<file path="src/rtl/brent_kung_sub_pipe.sv">
// Three-stage pipelined subtractor (a - b - bin) with Brent-Kung borrow prefix.
// Valid/ready on both sides; stalls propagate back through a per-stage advance chain.
module brent_kung_sub_pipe #(
    parameter int WIDTH = 64,
    parameter int TAG_W = 4
) (
    input  logic             clk,
    input  logic             rst_n,
    input  logic             in_valid,
    output logic             in_ready,
    input  logic [WIDTH-1:0] a,
    input  logic [WIDTH-1:0] b,
    input  logic             bin,
    input  logic [TAG_W-1:0] in_tag,
    output logic             out_valid,
    input  logic             out_ready,
    output logic [WIDTH-1:0] diff,
    output logic             bout,
    output logic             ovf,
    output logic             zero,
    output logic [TAG_W-1:0] out_tag
);

    localparam int LVL = $clog2(WIDTH);

    logic             rdy_q;
    logic             v1_q, v2_q, v3_q;
    logic             adv1, adv2, adv3;

    logic [WIDTH-1:0] g1_d, p1_d;
    logic [WIDTH-1:0] g1_q, p1_q;
    logic             cin1_q, am1_q;
    logic [TAG_W-1:0] tag1_q;

    logic [WIDTH-1:0] gu_d, pu_d;
    logic [WIDTH-1:0] gu_q, pu_q, p2_q;
    logic             cin2_q, am2_q;
    logic [TAG_W-1:0] tag2_q;

    logic [WIDTH-1:0] gd, cv, diff_d;
    logic             bout_d, ovf_d, zero_d;
    logic [WIDTH-1:0] diff_q;
    logic             bout_q, ovf_q, zero_q;
    logic [TAG_W-1:0] tag3_q;

    // Advance chain: a stage may load when it is empty or the stage after it moves.
    always_comb begin
        adv3     = ~v3_q | out_ready;
        adv2     = ~v2_q | adv3;
        adv1     = ~v1_q | adv2;
        in_ready = adv1 & rdy_q;
    end

    // rdy_q keeps in_ready low until the first edge after reset releases.
    always_ff @(posedge clk or negedge rst_n) begin
        if (!rst_n) rdy_q <= 1'b0;
        else        rdy_q <= 1'b1;
    end

    // Bitwise generate/propagate of a + ~b; a's msb is kept for the overflow test.
    always_comb begin
        g1_d = a & ~b;
        p1_d = a ^ ~b;
    end

    // Stage 1: operand-level generate/propagate, carry-in and tag.
    always_ff @(posedge clk or negedge rst_n) begin
        if (!rst_n) begin
            v1_q   <= 1'b0;
            g1_q   <= '0;
            p1_q   <= '0;
            cin1_q <= 1'b0;
            am1_q  <= 1'b0;
            tag1_q <= '0;
        end else if (adv1) begin
            v1_q   <= in_valid & rdy_q;
            g1_q   <= g1_d;
            p1_q   <= p1_d;
            cin1_q <= ~bin;
            am1_q  <= a[WIDTH-1];
            tag1_q <= in_tag;
        end
    end

    // Up-sweep in place: node i at level l covers 2^l bits ending at i.
    // Carry-in is folded into bit 0 so every prefix already includes it.
    always_comb begin
        gu_d    = g1_q;
        pu_d    = p1_q;
        gu_d[0] = g1_q[0] | (p1_q[0] & cin1_q);
        for (int l = 1; l <= LVL; l++) begin
            for (int i = 0; i < WIDTH; i++) begin
                if (((i + 1) % (1 << l)) == 0) begin
                    gu_d[i] = gu_d[i] | (pu_d[i] & gu_d[i - (1 << (l - 1))]);
                    pu_d[i] = pu_d[i] & pu_d[i - (1 << (l - 1))];
                end
            end
        end
    end

    // Stage 2: up-sweep group terms plus the bitwise propagate for the sum.
    always_ff @(posedge clk or negedge rst_n) begin
        if (!rst_n) begin
            v2_q   <= 1'b0;
            gu_q   <= '0;
            pu_q   <= '0;
            p2_q   <= '0;
            cin2_q <= 1'b0;
            am2_q  <= 1'b0;
            tag2_q <= '0;
        end else if (adv2) begin
            v2_q   <= v1_q;
            gu_q   <= gu_d;
            pu_q   <= pu_d;
            p2_q   <= p1_q;
            cin2_q <= cin1_q;
            am2_q  <= am1_q;
            tag2_q <= tag1_q;
        end
    end

    // Down-sweep fills the remaining prefixes from the nearest complete one below.
    always_comb begin
        gd = gu_q;
        for (int l = LVL - 1; l >= 1; l--) begin
            for (int i = 0; i < WIDTH; i++) begin
                if (i >= (1 << l) &&
                    ((i + 1) % (1 << l)) == (1 << (l - 1))) begin
                    gd[i] = gd[i] | (pu_q[i] & gd[i - (1 << (l - 1))]);
                end
            end
        end
        cv     = {gd[WIDTH-2:0], cin2_q};
        diff_d = p2_q ^ cv;
        bout_d = ~gd[WIDTH-1];
        // Operand signs differ exactly when the msb propagate is 0.
        ovf_d  = ~p2_q[WIDTH-1] & (diff_d[WIDTH-1] ^ am2_q);
        zero_d = ~|diff_d;
    end

    // Stage 3: final result flags and tag, held while the consumer stalls.
    always_ff @(posedge clk or negedge rst_n) begin
        if (!rst_n) begin
            v3_q   <= 1'b0;
            diff_q <= '0;
            bout_q <= 1'b0;
            ovf_q  <= 1'b0;
            zero_q <= 1'b0;
            tag3_q <= '0;
        end else if (adv3) begin
            v3_q   <= v2_q;
            diff_q <= diff_d;
            bout_q <= bout_d;
            ovf_q  <= ovf_d;
            zero_q <= zero_d;
            tag3_q <= tag2_q;
        end
    end

    assign out_valid = v3_q;
    assign diff      = diff_q;
    assign bout      = bout_q;
    assign ovf       = ovf_q;
    assign zero      = zero_q;
    assign out_tag   = tag3_q;

endmodule

</file>
<file path="config.mk">
export PLATFORM = ihp-sg13g2
export DESIGN_NAME = brent_kung_sub_pipe
export DESIGN_NICKNAME = d
export VERILOG_FILES = /design/src/rtl/brent_kung_sub_pipe.sv
export SDC_FILE = /design/constraint.sdc
export NUM_CORES = 1
export LEC_CHECK = 0
export ABC_AREA = 0
export ABC_CLOCK_PERIOD_IN_PS = 5000
export BUFFER_PORTS_ARGS = -buffer_cell sg13g2_buf_2
export CAP_MARGIN = 20
export CORE_MARGIN = 24
export CORE_UTILIZATION = 40
export DETAILED_ROUTE_END_ITERATION = 16
export GPL_ROUTABILITY_DRIVEN = 0
export MAX_ROUTING_LAYER = Metal4
export PLACE_DENSITY = 0.67
export SLEW_MARGIN = 40
export SYNTH_ARGS = -nofsm -noshare
export SYNTH_HDL_FRONTEND = slang
export SYNTH_SLANG_ARGS = --single-unit
</file>
<file path="constraint.sdc">
create_clock -name clk -period 5 [get_ports clk]
set_input_delay 1.5 -clock clk [delete_from_list [all_inputs] [get_ports clk]]
set_output_delay 1.5 -clock clk [all_outputs]
set_load 0.01 [all_outputs]
</file>
<file path="ihp-sg13g2_excerpts/config.mk">
# Some lines of ihp-sg13g2/config.mk
# A value set with ?= is a default, which the design's own settings replace.
export DONT_USE_CELLS += \
sg13g2_lgcp_1 \
sg13g2_sighold \
sg13g2_slgcp_1 \
sg13g2_dfrbp_2
export MIN_ROUTING_LAYER    ?= Metal2
export MAX_ROUTING_LAYER    ?= Metal5
</file>
<file path="ihp-sg13g2_excerpts/tech.lef">
# Some lines of ihp-sg13g2/lef/sg13g2_tech.lef
LAYER Metal1
  TYPE ROUTING ;
  DIRECTION HORIZONTAL ;
  PITCH 0.42 ;
  WIDTH 0.16 ;
END Metal1
LAYER Metal2
  TYPE ROUTING ;
  DIRECTION VERTICAL ;
  PITCH 0.48 ;
  WIDTH 0.20 ;
END Metal2
LAYER Metal3
  TYPE ROUTING ;
  DIRECTION HORIZONTAL ;
  PITCH 0.42 ;
  WIDTH 0.20 ;
END Metal3
LAYER Metal4
  TYPE ROUTING ;
  DIRECTION VERTICAL ;
  PITCH 0.48 ;
  WIDTH 0.20 ;
END Metal4
LAYER Metal5
  TYPE ROUTING ;
  DIRECTION HORIZONTAL ;
  PITCH 0.42 ;
  WIDTH 0.20 ;
END Metal5
# Some lines of ihp-sg13g2/lef/sg13g2_stdcell.lef
SITE CoreSite
  CLASS CORE ;
  SIZE 0.48 BY 3.78 ;
END CoreSite
</file>
<file path="ihp-sg13g2_excerpts/setRC.tcl">
# Some lines of ihp-sg13g2/setRC.tcl
# kohm/um and pF/um, for estimates until the routed wires are extracted.
set_layer_rc -layer Metal2 -resistance 2.53519E-03 -capacitance 1.69121E-04
set_layer_rc -layer Metal3 -resistance 1.54329E-03 -capacitance 1.82832E-04
set_layer_rc -layer Metal4 -resistance 6.31424E-04 -capacitance 1.66454E-04
set_layer_rc -layer Metal5 -resistance 6.84051E-04 -capacitance 8.57431E-05
set_wire_rc -signal -resistance 2.07259E-03 -capacitance 1.73072E-04
set_wire_rc -clock -resistance 2.48603E-03 -capacitance 1.44812E-04
</file>
<file path="ihp-sg13g2_excerpts/cells.lib">
/* Excerpt of the cell library that the flow read, with its values unchanged. Cells: for some kinds
   of gate, the type with the most instances after synthesis of run 1. It also covers part of the
   worst setup path after layout of run 1. Some of that path's arcs have their delay table, with
   only the index points near the path's slews and loads. Other cells, attributes and tables are
   omitted. */
/* ihp-sg13g2/lib/sg13g2_stdcell_typ_1p20V_25C.lib */
library (sg13g2_stdcell_typ_1p20V_25C) {
  delay_model : table_lookup;
  capacitive_load_unit (1,pf);
  leakage_power_unit : "1pW";
  time_unit : "1ns";
  voltage_unit : "1V";
  nom_temperature : 25;
  nom_voltage : 1.2;
  operating_conditions (sg13g2_stdcell_typ_1p20V_25C) {
    process : 1;
    temperature : 25;
    voltage : 1.2;
  }
  lu_table_template (TIMING_DELAY_7x7ds1) {
    variable_1 : input_net_transition;
    variable_2 : total_output_net_capacitance;
  }
  cell (sg13g2_and2_1) {
    area : 9.072;
    pin (X) {
      direction : "output";
      function : "(A*B)";
      timing () {
        related_pin : "B";
        timing_sense : positive_unate;
        timing_type : combinational;
        cell_rise (TIMING_DELAY_7x7ds1) {
          index_1 ("0.0186, 0.0966, 0.174");
          index_2 ("0.0234, 0.039, 0.0648, 0.108");
          values ( \
            "0.139707, 0.183297, 0.254913, 0.374553", \
            "0.171414, 0.21506, 0.286705, 0.406499", \
            "0.19369, 0.237393, 0.309169, 0.428788" \
          );
        }
      }
    }
    pin (A) {
      direction : "input";
      capacitance : 0.00254256;
      rise_capacitance : 0.00254437;
      fall_capacitance : 0.00254074;
    }
    pin (B) {
      direction : "input";
      capacitance : 0.00253612;
      rise_capacitance : 0.0025895;
      fall_capacitance : 0.00248274;
    }
  }
  cell (sg13g2_buf_2) {
    area : 9.072;
    pin (X) {
      direction : "output";
      function : "A";
      timing () {
        related_pin : "A";
        timing_sense : positive_unate;
        timing_type : combinational;
        cell_fall (TIMING_DELAY_7x7ds1) {
          index_1 ("0.0186, 0.0966");
          index_2 ("0.001, 0.0468, 0.078");
          values ( \
            "0.0610477, 0.122568, 0.157706", \
            "0.0973287, 0.160149, 0.195372" \
          );
        }
      }
    }
    pin (A) {
      direction : "input";
      capacitance : 0.00261926;
      rise_capacitance : 0.002663;
      fall_capacitance : 0.00257552;
    }
  }
  cell (sg13g2_dfrbpq_1) {
    area : 48.9888;
    cell_leakage_power : 510.516;
    pin (Q) {
      direction : "output";
      function : "IQ";
    }
    pin (CLK) {
      direction : "input";
      capacitance : 0.00276968;
      rise_capacitance : 0.00296935;
      fall_capacitance : 0.00253673;
    }
    pin (D) {
      direction : "input";
      capacitance : 0.00141962;
      rise_capacitance : 0.00140953;
      fall_capacitance : 0.00142972;
    }
    pin (RESET_B) {
      direction : "input";
      capacitance : 0.00508666;
      rise_capacitance : 0.00509659;
      fall_capacitance : 0.00507838;
    }
    ff (IQ,IQN) {
      clear : "RESET_B'";
      clocked_on : "CLK";
      next_state : "D";
    }
  }
  cell (sg13g2_mux2_1) {
    area : 18.144;
    cell_leakage_power : 246.339;
    pin (X) {
      direction : "output";
      function : "(!S*A0)+(S*A1)";
    }
    pin (A0) {
      direction : "input";
      capacitance : 0.00278055;
      rise_capacitance : 0.00282301;
      fall_capacitance : 0.00273808;
    }
    pin (A1) {
      direction : "input";
      capacitance : 0.00288461;
      rise_capacitance : 0.0029269;
      fall_capacitance : 0.00284232;
    }
    pin (S) {
      direction : "input";
      capacitance : 0.00505031;
      rise_capacitance : 0.00509659;
      fall_capacitance : 0.00500403;
    }
  }
  cell (sg13g2_nand2_1) {
    area : 7.2576;
    cell_leakage_power : 81.2456;
    pin (Y) {
      direction : "output";
      function : "!(A*B)";
    }
    pin (A) {
      direction : "input";
      capacitance : 0.00288593;
      rise_capacitance : 0.00292764;
      fall_capacitance : 0.00284422;
    }
    pin (B) {
      direction : "input";
      capacitance : 0.00297812;
      rise_capacitance : 0.00309603;
      fall_capacitance : 0.0028602;
    }
  }
  cell (sg13g2_nor2b_1) {
    area : 9.072;
    pin (Y) {
      direction : "output";
      function : "!(A+!B_N)";
      timing () {
        related_pin : "A";
        timing_sense : negative_unate;
        timing_type : combinational;
        cell_rise (TIMING_DELAY_7x7ds1) {
          index_1 ("0.0186, 0.0966");
          index_2 ("0.001, 0.0234");
          values ( \
            "0.035322, 0.168088", \
            "0.0582541, 0.20336" \
          );
        }
        cell_fall (TIMING_DELAY_7x7ds1) {
          index_1 ("0.174, 0.3294");
          index_2 ("0.001, 0.0234");
          values ( \
            "0.0544813, 0.15415", \
            "0.0687593, 0.205549" \
          );
        }
      }
    }
    pin (A) {
      direction : "input";
      capacitance : 0.00292348;
      rise_capacitance : 0.00299738;
      fall_capacitance : 0.00284958;
    }
    pin (B_N) {
      direction : "input";
      capacitance : 0.00226593;
      rise_capacitance : 0.00229613;
      fall_capacitance : 0.00223574;
    }
  }
  cell (sg13g2_o21ai_1) {
    area : 9.072;
    cell_leakage_power : 126.64;
    pin (Y) {
      direction : "output";
      function : "!((A1+A2)*B1)";
    }
    pin (A1) {
      direction : "input";
      capacitance : 0.00337155;
      rise_capacitance : 0.00346418;
      fall_capacitance : 0.00327892;
    }
    pin (A2) {
      direction : "input";
      capacitance : 0.0033406;
      rise_capacitance : 0.00352754;
      fall_capacitance : 0.00315366;
    }
    pin (B1) {
      direction : "input";
      capacitance : 0.00320963;
      rise_capacitance : 0.00329962;
      fall_capacitance : 0.00311964;
    }
  }
}
</file>
======== Word-level counts from Yosys, hierarchy flattened ========
Index checks and enable logic that the tools add are counted.
word-level totals
  bits in registers ....................... 406
  input bits .............................. 137
cells by class
  bitwise logic cells ..................... 321
  reductions and logical operators ........ 2
operators by type and width
  operator           number
  $and A1 B1 Y1      186
  $xor A64 B64 Y64   2
  $or A1 B1 Y1       124
  $and A64 B64 Y64   1
  $not A64 Y64       1
  $reduce_or A64 Y1  1
  $not A1 Y1         6
  $logic_not A1 Y1   1
  $xor A1 B1 Y1      1

======== Depth between registers and ports, before layout ========
Gate-level depths: netlist of run 1.
  depth after elaboration ................. 14
  gate-level depth with buffers ........... 10
  mapped depth without buffers ............ 7

======== Worst setup path before layout of run 1 ========
OpenSTA, ideal clock, no wires.
  kind .................................... input -> output
  start point ............................. input port out_ready
  end point ............................... output port in_ready
  required time ........................... 3.500 ns
  stages .................................. 9
  arrival time ............................ 2.302 ns
  slack ................................... 1.198 ns
  cell sequence ........................... nor2b_1 buf_2 and2_1 buf_2 and2_1 buf_2 buf_2 buf_2 nor2b_1
between the ends
  word-level cells in the longest chain between the ends .. 4
RTL lines
  element          RTL line  RTL
  start, declared  16        input logic out_ready,
  $or A1 B1 Y1     48        adv3 = ~v3_q | out_ready;
  $or A1 B1 Y1     49        adv2 = ~v2_q | adv3;
  $or A1 B1 Y1     50        adv1 = ~v1_q | adv2;
  $and A1 B1 Y1    51        in_ready = adv1 & rdy_q;
  end, declared    10        output logic in_ready,
No other way between the ends.

======== Worst setup path in the final report of run 1 ========
Same ends and word-level chain as after synthesis.

======== Use of the excerpt's cells after synthesis of run 1 ========
cells by type
  cell type                      number  area (um2)
  dfrbpq_1                       369     18076.9
  o21ai_1                        200     1814.4
  nand2_1                        168     1219.3
  mux2_1                         165     2993.8
  buf_2                          33      299.4
  nor2b_1                        8       72.6
  and2_1                         7       63.5
  types not in the excerpt (25)  511     5573.7
  total                          1461    30113.4

======== Worst setup path after layout of run 1, arc by arc ========
With extracted wires. A load is pins plus wire; the timer also models wire resistance, so a delay can differ from the table's value at that load.
start of the path
  kind .................................... input -> output
  input arrival ........................... 1.5000 ns
arcs
  cell type  arc   edge in and out  wire delay to the input (ns)  slew at the input (ns)  output load (pF)  arc delay (ns)  output arrival (ns)
  buf_2      A->X  fall->fall       0.0001                        0.0003                  0.0095            0.0638          1.5640
  nor2b_1    A->Y  fall->rise       0.0001                        0.0266                  0.0080            0.0797          1.6438
  and2_1     B->X  rise->rise       0.0001                        0.0827                  0.0317            0.1889          1.8329
  and2_1     B->X  rise->rise       0.0003                        0.1362                  0.0640            0.2953          2.1285
  nor2b_1    A->Y  rise->fall       0.0014                        0.2648                  0.0038            0.0782          2.2080
  buf_2      A->X  fall->fall       0.0000                        0.0582                  0.0156            0.0991          2.3072
at the end point
  arrival time ............................ 2.3074 ns
  required time ........................... 3.5000 ns
  slack ................................... 1.1926 ns

==> results.md, run 1 <==
* Via count at 11.4k
* Worst-Margin Slew at 0.387 ns
* Final Hold Viols at 0
* First-pass GRT wire length at 88500 µm
* Initial drt markers at 472
* Port buffer count at 209
* Synth warn at 1
* Syn_area_per_cell at 20.6 µm²
* Clock Pin Slew Worst Setup and Hold Paths at ~0.030 ns
* Max-fanout violation count at 0
* Synth Cell Area at 30100 µm²
* Setup Fix Bufs, Post-CTS at 0
* DR pass1 iterations at 4
* CP cell instances: buf_2, nor2b_1, and2_1, and2_1, nor2b_1, buf_2
* Final WL at 59000 µm
* Area of the core at approximately 74000 µm²
* Vias in the first global route at about 12k
* Cts repair resizes at 0
* DR DRC count at 0
* CP Data Required Time at 3.50 ns
* Seq/Total Area, Yosys at 0.600
* RSZ-0062 raised after global routing: no
* Post-CTS Hold Buffers at 0
* Worst hold margin at between 0.2 and 0.3 ns
* Routed len/inst at 32.6 µm
* Cell Area, Placed at 32500 µm²
* CP arrival at roughly 2.3 ns
* Die area at a little over 100000 µm²
* H-tree depth at 3
* Multi-input gate area at 11200 µm²
* Fraction of layout cells with a size suffix above 1 at 0.151
* Worst skew pair latency at 0.33 ns
* Min Tclk post-route at 3.81 ns
* Die width at 322 µm
* Worst path max stage delay at about 0.3 ns
* Chip height at 322 µm
* Crit-path leading delay family: simple AND/OR/NAND/NOR gates
* Inserted Diodes at 0
* Status: finished clean
* NumNets Final at 1947
* Rel. slew slack at 0.846
* Peak VDD IR at slightly above 0.004 V
* Max_cap viols at 0
* Largest net degree at the start of global routing at 9
* Initial Util at 0.409
* Fmax at 263 MHz
* Final Cycle Share at 0.761
* CTS Buffer Depth at 3
* Yosys reg bits at 369
* Area Growth Syn to Fin at 16.0%
* Fill count at 4105
* CTS Root Buffer Type: buf_8
* LEAKAGE at 2660 nW
* CP Max Fanout at 8
* Worst hold path class: reg -> reg
* Antenna viol nets, final at 0
* Core Rows at 71
* Number of antenna violations at the first check in global routing at 0
* Register Area at 18100 µm²
* GRT Total Usage at 0.101
* DP Wirelength at 47100 µm
* Max-slew violation count at 0
* Mapped Cells at roughly 1.5k
* Ports at 210
* Total CTS buffers at 56
* Placed insts at 1752
* Crit path max-delay cell type: and2_1
* # setup viols final at 0
* TritonCTS clock tree: built
* Vias per cell at 6.30
* CTS Sinks at ~370
* Syn nets at approximately 1.6k
* Worst Setup Start Kind: primary input
* Netlist cell types at 32
* # Taps at 0
* Pwr Total at 7.92 mW
* PD cells at 227 nW/µm²
* CP Class: in -> out
* Final TNS setup at 0 ns
* CP bufs+invs at 2
* Critical Path Sink Type: output pin
* Filler-free cell count of the finished design at 1811
* Post-Layout Inst Area at 34900 µm²
* GRT Residual Overflow at 0
* Fin Clk Skew at slightly below 0.009 ns
final timing paths:
path | from | end | slack (ns) | depth (start not counted)
max | out_ready | in_ready | 1.19 | 6
min | g1_q[27]$_DFFE_PN0P_ | g1_q[27]$_DFFE_PN0P_ | 0.28 | 2
max reg2reg | out_valid$_DFFE_PN0P_ | p1_q[29]$_DFFE_PN0P_ | 2.80 | 11
min reg2reg | g1_q[27]$_DFFE_PN0P_ | g1_q[27]$_DFFE_PN0P_ | 0.28 | 2
max in group asynchronous | rst_n | pu_q[60]$_DFFE_PN0P_ | 2.41 | 6
min in group asynchronous | rst_n | g1_q[19]$_DFFE_PN0P_ | 1.43 | 1
layout make-up:
cell class	instances	area share
sequential	369	0.518
timing repair buffer	364	0.0866
multi-input combinational	988	0.321
inverter	30	0.00468
clock inverter	1	0.000156
tie	1	0.000208
clock buffer	58	0.0697
cells by family (layout without fill, tap and decap cells):
group,count (synthesis),count (layout),synth area share
XOR/XNOR,120,120,0.0578
other,1,1,0.000241
AND/OR/NAND/NOR,366,366,0.104
multiplexers,165,165,0.0994
buffers and inverters,103,453,0.0271
flip-flops,369,369,0.600
AO/OA/AOI/OAI,337,337,0.111
registers in the layout (all words and copies together), names as in the netlist, 4 cells and up:
signal	cells
out_tag	4
p2_q	33
diff	64
pu_q	57
gu_q	64
g1_q	64
tag1_q	4
p1_q	64
tag2_q	4
Yosys cell counts, drive strengths merged:
cell      n  area (µm²)
or4       3        43.5
buf      73         653
and3     12         152
and4      5        72.6
dfrbpq  369       18100
xnor2    31         450
or2       9        81.6
nor3      5        45.4
nand3b    2        25.4
xor2     89        1290
nand2   168        1220
a22oi     4        43.4
a221oi   12         174
nand3    16         145
nand4    21         229
nor2     32         232
mux2    165        2990
o21ai   200        1810
tiehi     1        7.26
or3       1        12.7
a21oi    62         562
nor2b     8        72.6
and2      7        63.5
inv      30         163
a21o     59         751
nor4      9         120
nand2b   68         617
routing by layer:
| layer | part of all wire | vias to the layer above | GRT usage | wire length (µm) |
|---|---|---|---|---|
| Metal5 | 0 | - | - | 0 |
| Metal4 | 0.0092 | 0 | 0 | 545 |
| Metal3 | 0.48 | 87 | 0.128 | 28400 |
| Metal2 | 0.51 | 5277 | 0.169 | 30000 |
| Metal1 | - | 6048 | - | - |
power breakdown:
part / internal [mW] / switching (mW)
Clock: 1.55 / 0.832
Sequential: 4.47 / 0.206
Combinational: 0.415 / 0.450
through the flow:
step	utilization	setup WS, ns
6_report	0.475	1.19
5_1_grt	0.475	1.07
4_1_cts	0.475	1.15
3_5_place_dp	0.442	1.15
3_3_place_gp	0.442	1.16
2_1_floorplan	-	1.20
worst min-delay path, delay by kind of cell, from the launching register on:
kind	cells	cell delay [ns]
compound gates	1	0.04
simple gates	1	0.04
flops	1	0.17
placed cells by master (no fill, tap or decap), types with 8 or more instances in the layout:
master and instances:
buf_2 212, buf_16 49, nor2_1 32, xnor2_1 31, nand2b_1 68, o21ai_1 200
or2_1 9, and3_1 12, nand2_1 168, nor2b_1 8, mux2_1 165, a21o_1 58
buf_8 9, buf_1 152, xor2_1 89, inv_1 31, nand4_1 21, a21oi_1 62
nand3_1 16, dfrbpq_1 369, a221oi_1 12
Note: power is estimated with default switching activity, not from simulation.
==> run 2: changes to the inputs <==
- ABC_CLOCK_PERIOD_IN_PS: 5000 -> 3800
- clock period: 5 -> 3.8 ns (I/O delays scaled with it)
==> results.md, run 2 (synthesis results as in run 1) <==
* Fmax at 347 MHz
* # setup viols final at 0 (unchanged)
* TritonCTS clock tree: built (unchanged)
* Worst hold endpoint: g1_q[27]$_DFFE_PN0P_ (unchanged)
* Critical Path Sink Type: output pin (unchanged)
* CP Data Required Time at 2.66 ns (was 3.50 ns)
* Cts repair resizes at 0 (unchanged)
* Worst hold path class: reg -> reg (unchanged)
* Clock Pin Slew Worst Setup and Hold Paths at 0.02 ns (was 0.03 ns)
* DR DRC count at 0 (unchanged)
* Crit-path leading delay family: simple AND/OR/NAND/NOR gates (unchanged)
* GRT Residual Overflow at 0 (unchanged)
* H-tree depth at 3 (unchanged)
* Min Tclk post-route at around 2.9 ns
* CTS Buffer Depth at 3 (unchanged)
* Crit path max-delay cell type: and2_1 (unchanged)
* CTS Root Buffer Type: buf_8 (unchanged)
* CP Class: in -> out (unchanged)
* Setup Fix Bufs, Post-CTS at 0 (unchanged)
* Rel. slew slack at 0.851 (was 0.846)
* DR pass1 iterations at 4 (unchanged)
* CP cell instances: buf_2, nor2b_1, and2_1, and2_1, nor2b_1, buf_2 (unchanged)
* Fill count at 4104 (was 4105)
* R2R Setup Slk at 1.74 ns (was 2.80 ns)
* Worst hold start: g1_q[27]$_DFFE_PN0P_ (unchanged)
* CTS Sinks at 369 (unchanged)
* Initial Util at 0.409 (unchanged)
* Worst r2r path cells at 11 (unchanged)
* Port buffer count at 209 (unchanged)
* Vias in the first global route at 12.5k (was 12.3k)
* DP Wirelength at 47900 µm (was 47100 µm)
* PD cells at 298 nW/µm² (was 227 nW/µm²)
* CP bufs+invs at 2 (unchanged)
* RSZ-0062 raised after global routing: no (unchanged)
* Worst-Margin Slew at 0.375 ns (was 0.387 ns)
* Core Rows at 71 (unchanged)
* Die area at 104000 µm² (unchanged)
* Peak VDD IR at 0.00471 V (was 0.00405 V)
* # Taps at 0 (unchanged)
* Area of the core at 73600 µm² (unchanged)
* Routed len/inst at 32.8 µm (was 32.6 µm)
* Via count at 11.5k (was 11.4k)
* Fraction of layout cells with a size suffix above 1 at 0.151 (about the same)
* Worst slack at placement at 0.745 ns (was 1.15 ns)
* Largest net degree at the start of global routing at 9 (unchanged)
* GRT Total Usage at 0.101 (about the same)
* R2r endpoint: g1_q[22]$_DFFE_PN0P_ (was p1_q[29]$_DFFE_PN0P_)
* Fin Clk Skew at 0.00904 ns (was 0.00883 ns)
* Worst path max stage delay at 0.18 ns (was 0.30 ns)
* Most common cell after layout, fill and taps aside: dfrbpq_1 (unchanged)
* CP Max Fanout at 5 (was 8)
* Initial drt markers at 455 (was 472)
* Final TNS setup at 0 ns (unchanged)
* Antenna viol nets, final at 0 (unchanged)
* Number of antenna violations at the first check in global routing at 0 (unchanged)
* Status: finished clean (unchanged)
* Worst Setup Start Kind: primary input (unchanged)
* NumNets Final at 1957 (was 1947)
* LEAKAGE at 2650 nW (was 2660 nW)
* Pwr Total at 10.4 mW (was 7.92 mW)
* Most frequent cells in the layout: dfrbpq_1 (369), buf_2 (213), o21ai_1 (200), nand2_1 (168), mux2_1 (165) (was dfrbpq_1 (369), buf_2 (212), o21ai_1 (200), nand2_1 (168), mux2_1 (165))
* Inserted Diodes at 0 (unchanged)
* First-pass GRT wire length at 89200 µm (was 88500 µm)
* Post-CTS Hold Buffers at 0 (unchanged)
* Max-slew violation count at 0 (unchanged)
* Vias per cell at 6.29 (was 6.30)
* Final Cycle Share at 0.758
* Worst hold margin at 0.280 ns (was 0.284 ns)
* R2R Path Start: out_valid$_DFFE_PN0P_ (unchanged)
* Ports at 210 (unchanged)
* Worst skew pair latency at 0.32 ns (was 0.33 ns)
* Total CTS buffers at 56 (unchanged)
* CP arrival at 1.74 ns (was 2.31 ns)
* Hold depth at 2 (unchanged)
* Area Growth Syn to Fin at 16.3% (was 16.0%)
* Final WL at 59600 µm (was 59000 µm)
* Final critical-path setup slack at 0.921 ns (was 1.19 ns)
* Max-fanout violation count at 0 (unchanged)
* Final Hold Viols at 0 (unchanged)
* Max_cap viols at 0 (unchanged)
* Die width at 322 µm (unchanged)
* Chip height at 322 µm (unchanged)
## run 2: cell count changes in the layout (fill, tap and decap cells not counted), sizes merged
cell	previous run	this run
buf	422	432
## run 2: worst max path at each step
stage	start	to	slack, ns	depth (start not counted)
2_1_floorplan	out_ready	in_ready	0.72	9
3_3_place_gp	out_ready	g1_q[22]$_DFFE_PN0P_	0.80	12
3_5_place_dp	out_ready	g1_q[22]$_DFFE_PN0P_	0.75	12
4_1_cts	out_ready	in_ready	0.89	6
5_1_grt	out_ready	in_ready	0.84	6
6_report	out_ready	in_ready	0.92	6
## run 2: routing by layer
layer	vias up	global-route usage	wire, µm
Metal5	-	-	0
Metal4	0	0.000695	937
Metal1	6062	-	-
Metal2	5301	0.168	29900
Metal3	88	0.129	28800
## run 2: per-stage QoR
stage / util / cell area [µm²] / cells
CTS: 0.476 / 35000 / 1821
global placement: 0.443 / 32600 / 1762
global route: 0.476 / 35000 / 1821
detailed placement: 0.443 / 32600 / 1762
floorplan: - / 30100 / 1461
finish: 0.476 / 35000 / 1821
## run 2: worst min-delay path: stages (launching register included)
cell and delay, ns:
dfrbpq_1 0.17, nand2_1 0.03, o21ai_1 0.04
## run 2: power breakdown
group	switching [mW]	internal, mW
Clock	1.10	2.04
Combinational	0.602	0.549
Sequential	0.266	5.88
Total	1.97	8.46
## run 2: cell type report
cell class / count / area [µm²] / share of cell area
timing repair buffer: 374 / 3110 / 0.0888
clock buffer: 58 / 2430 / 0.0696
clock inverter: 1 / 5.44 / 0.000155
sequential: 369 / 18100 / 0.516
inverter: 30 / 163 / 0.00466
multi-input combinational: 988 / 11200 / 0.320
tie: 1 / 7.26 / 0.000207
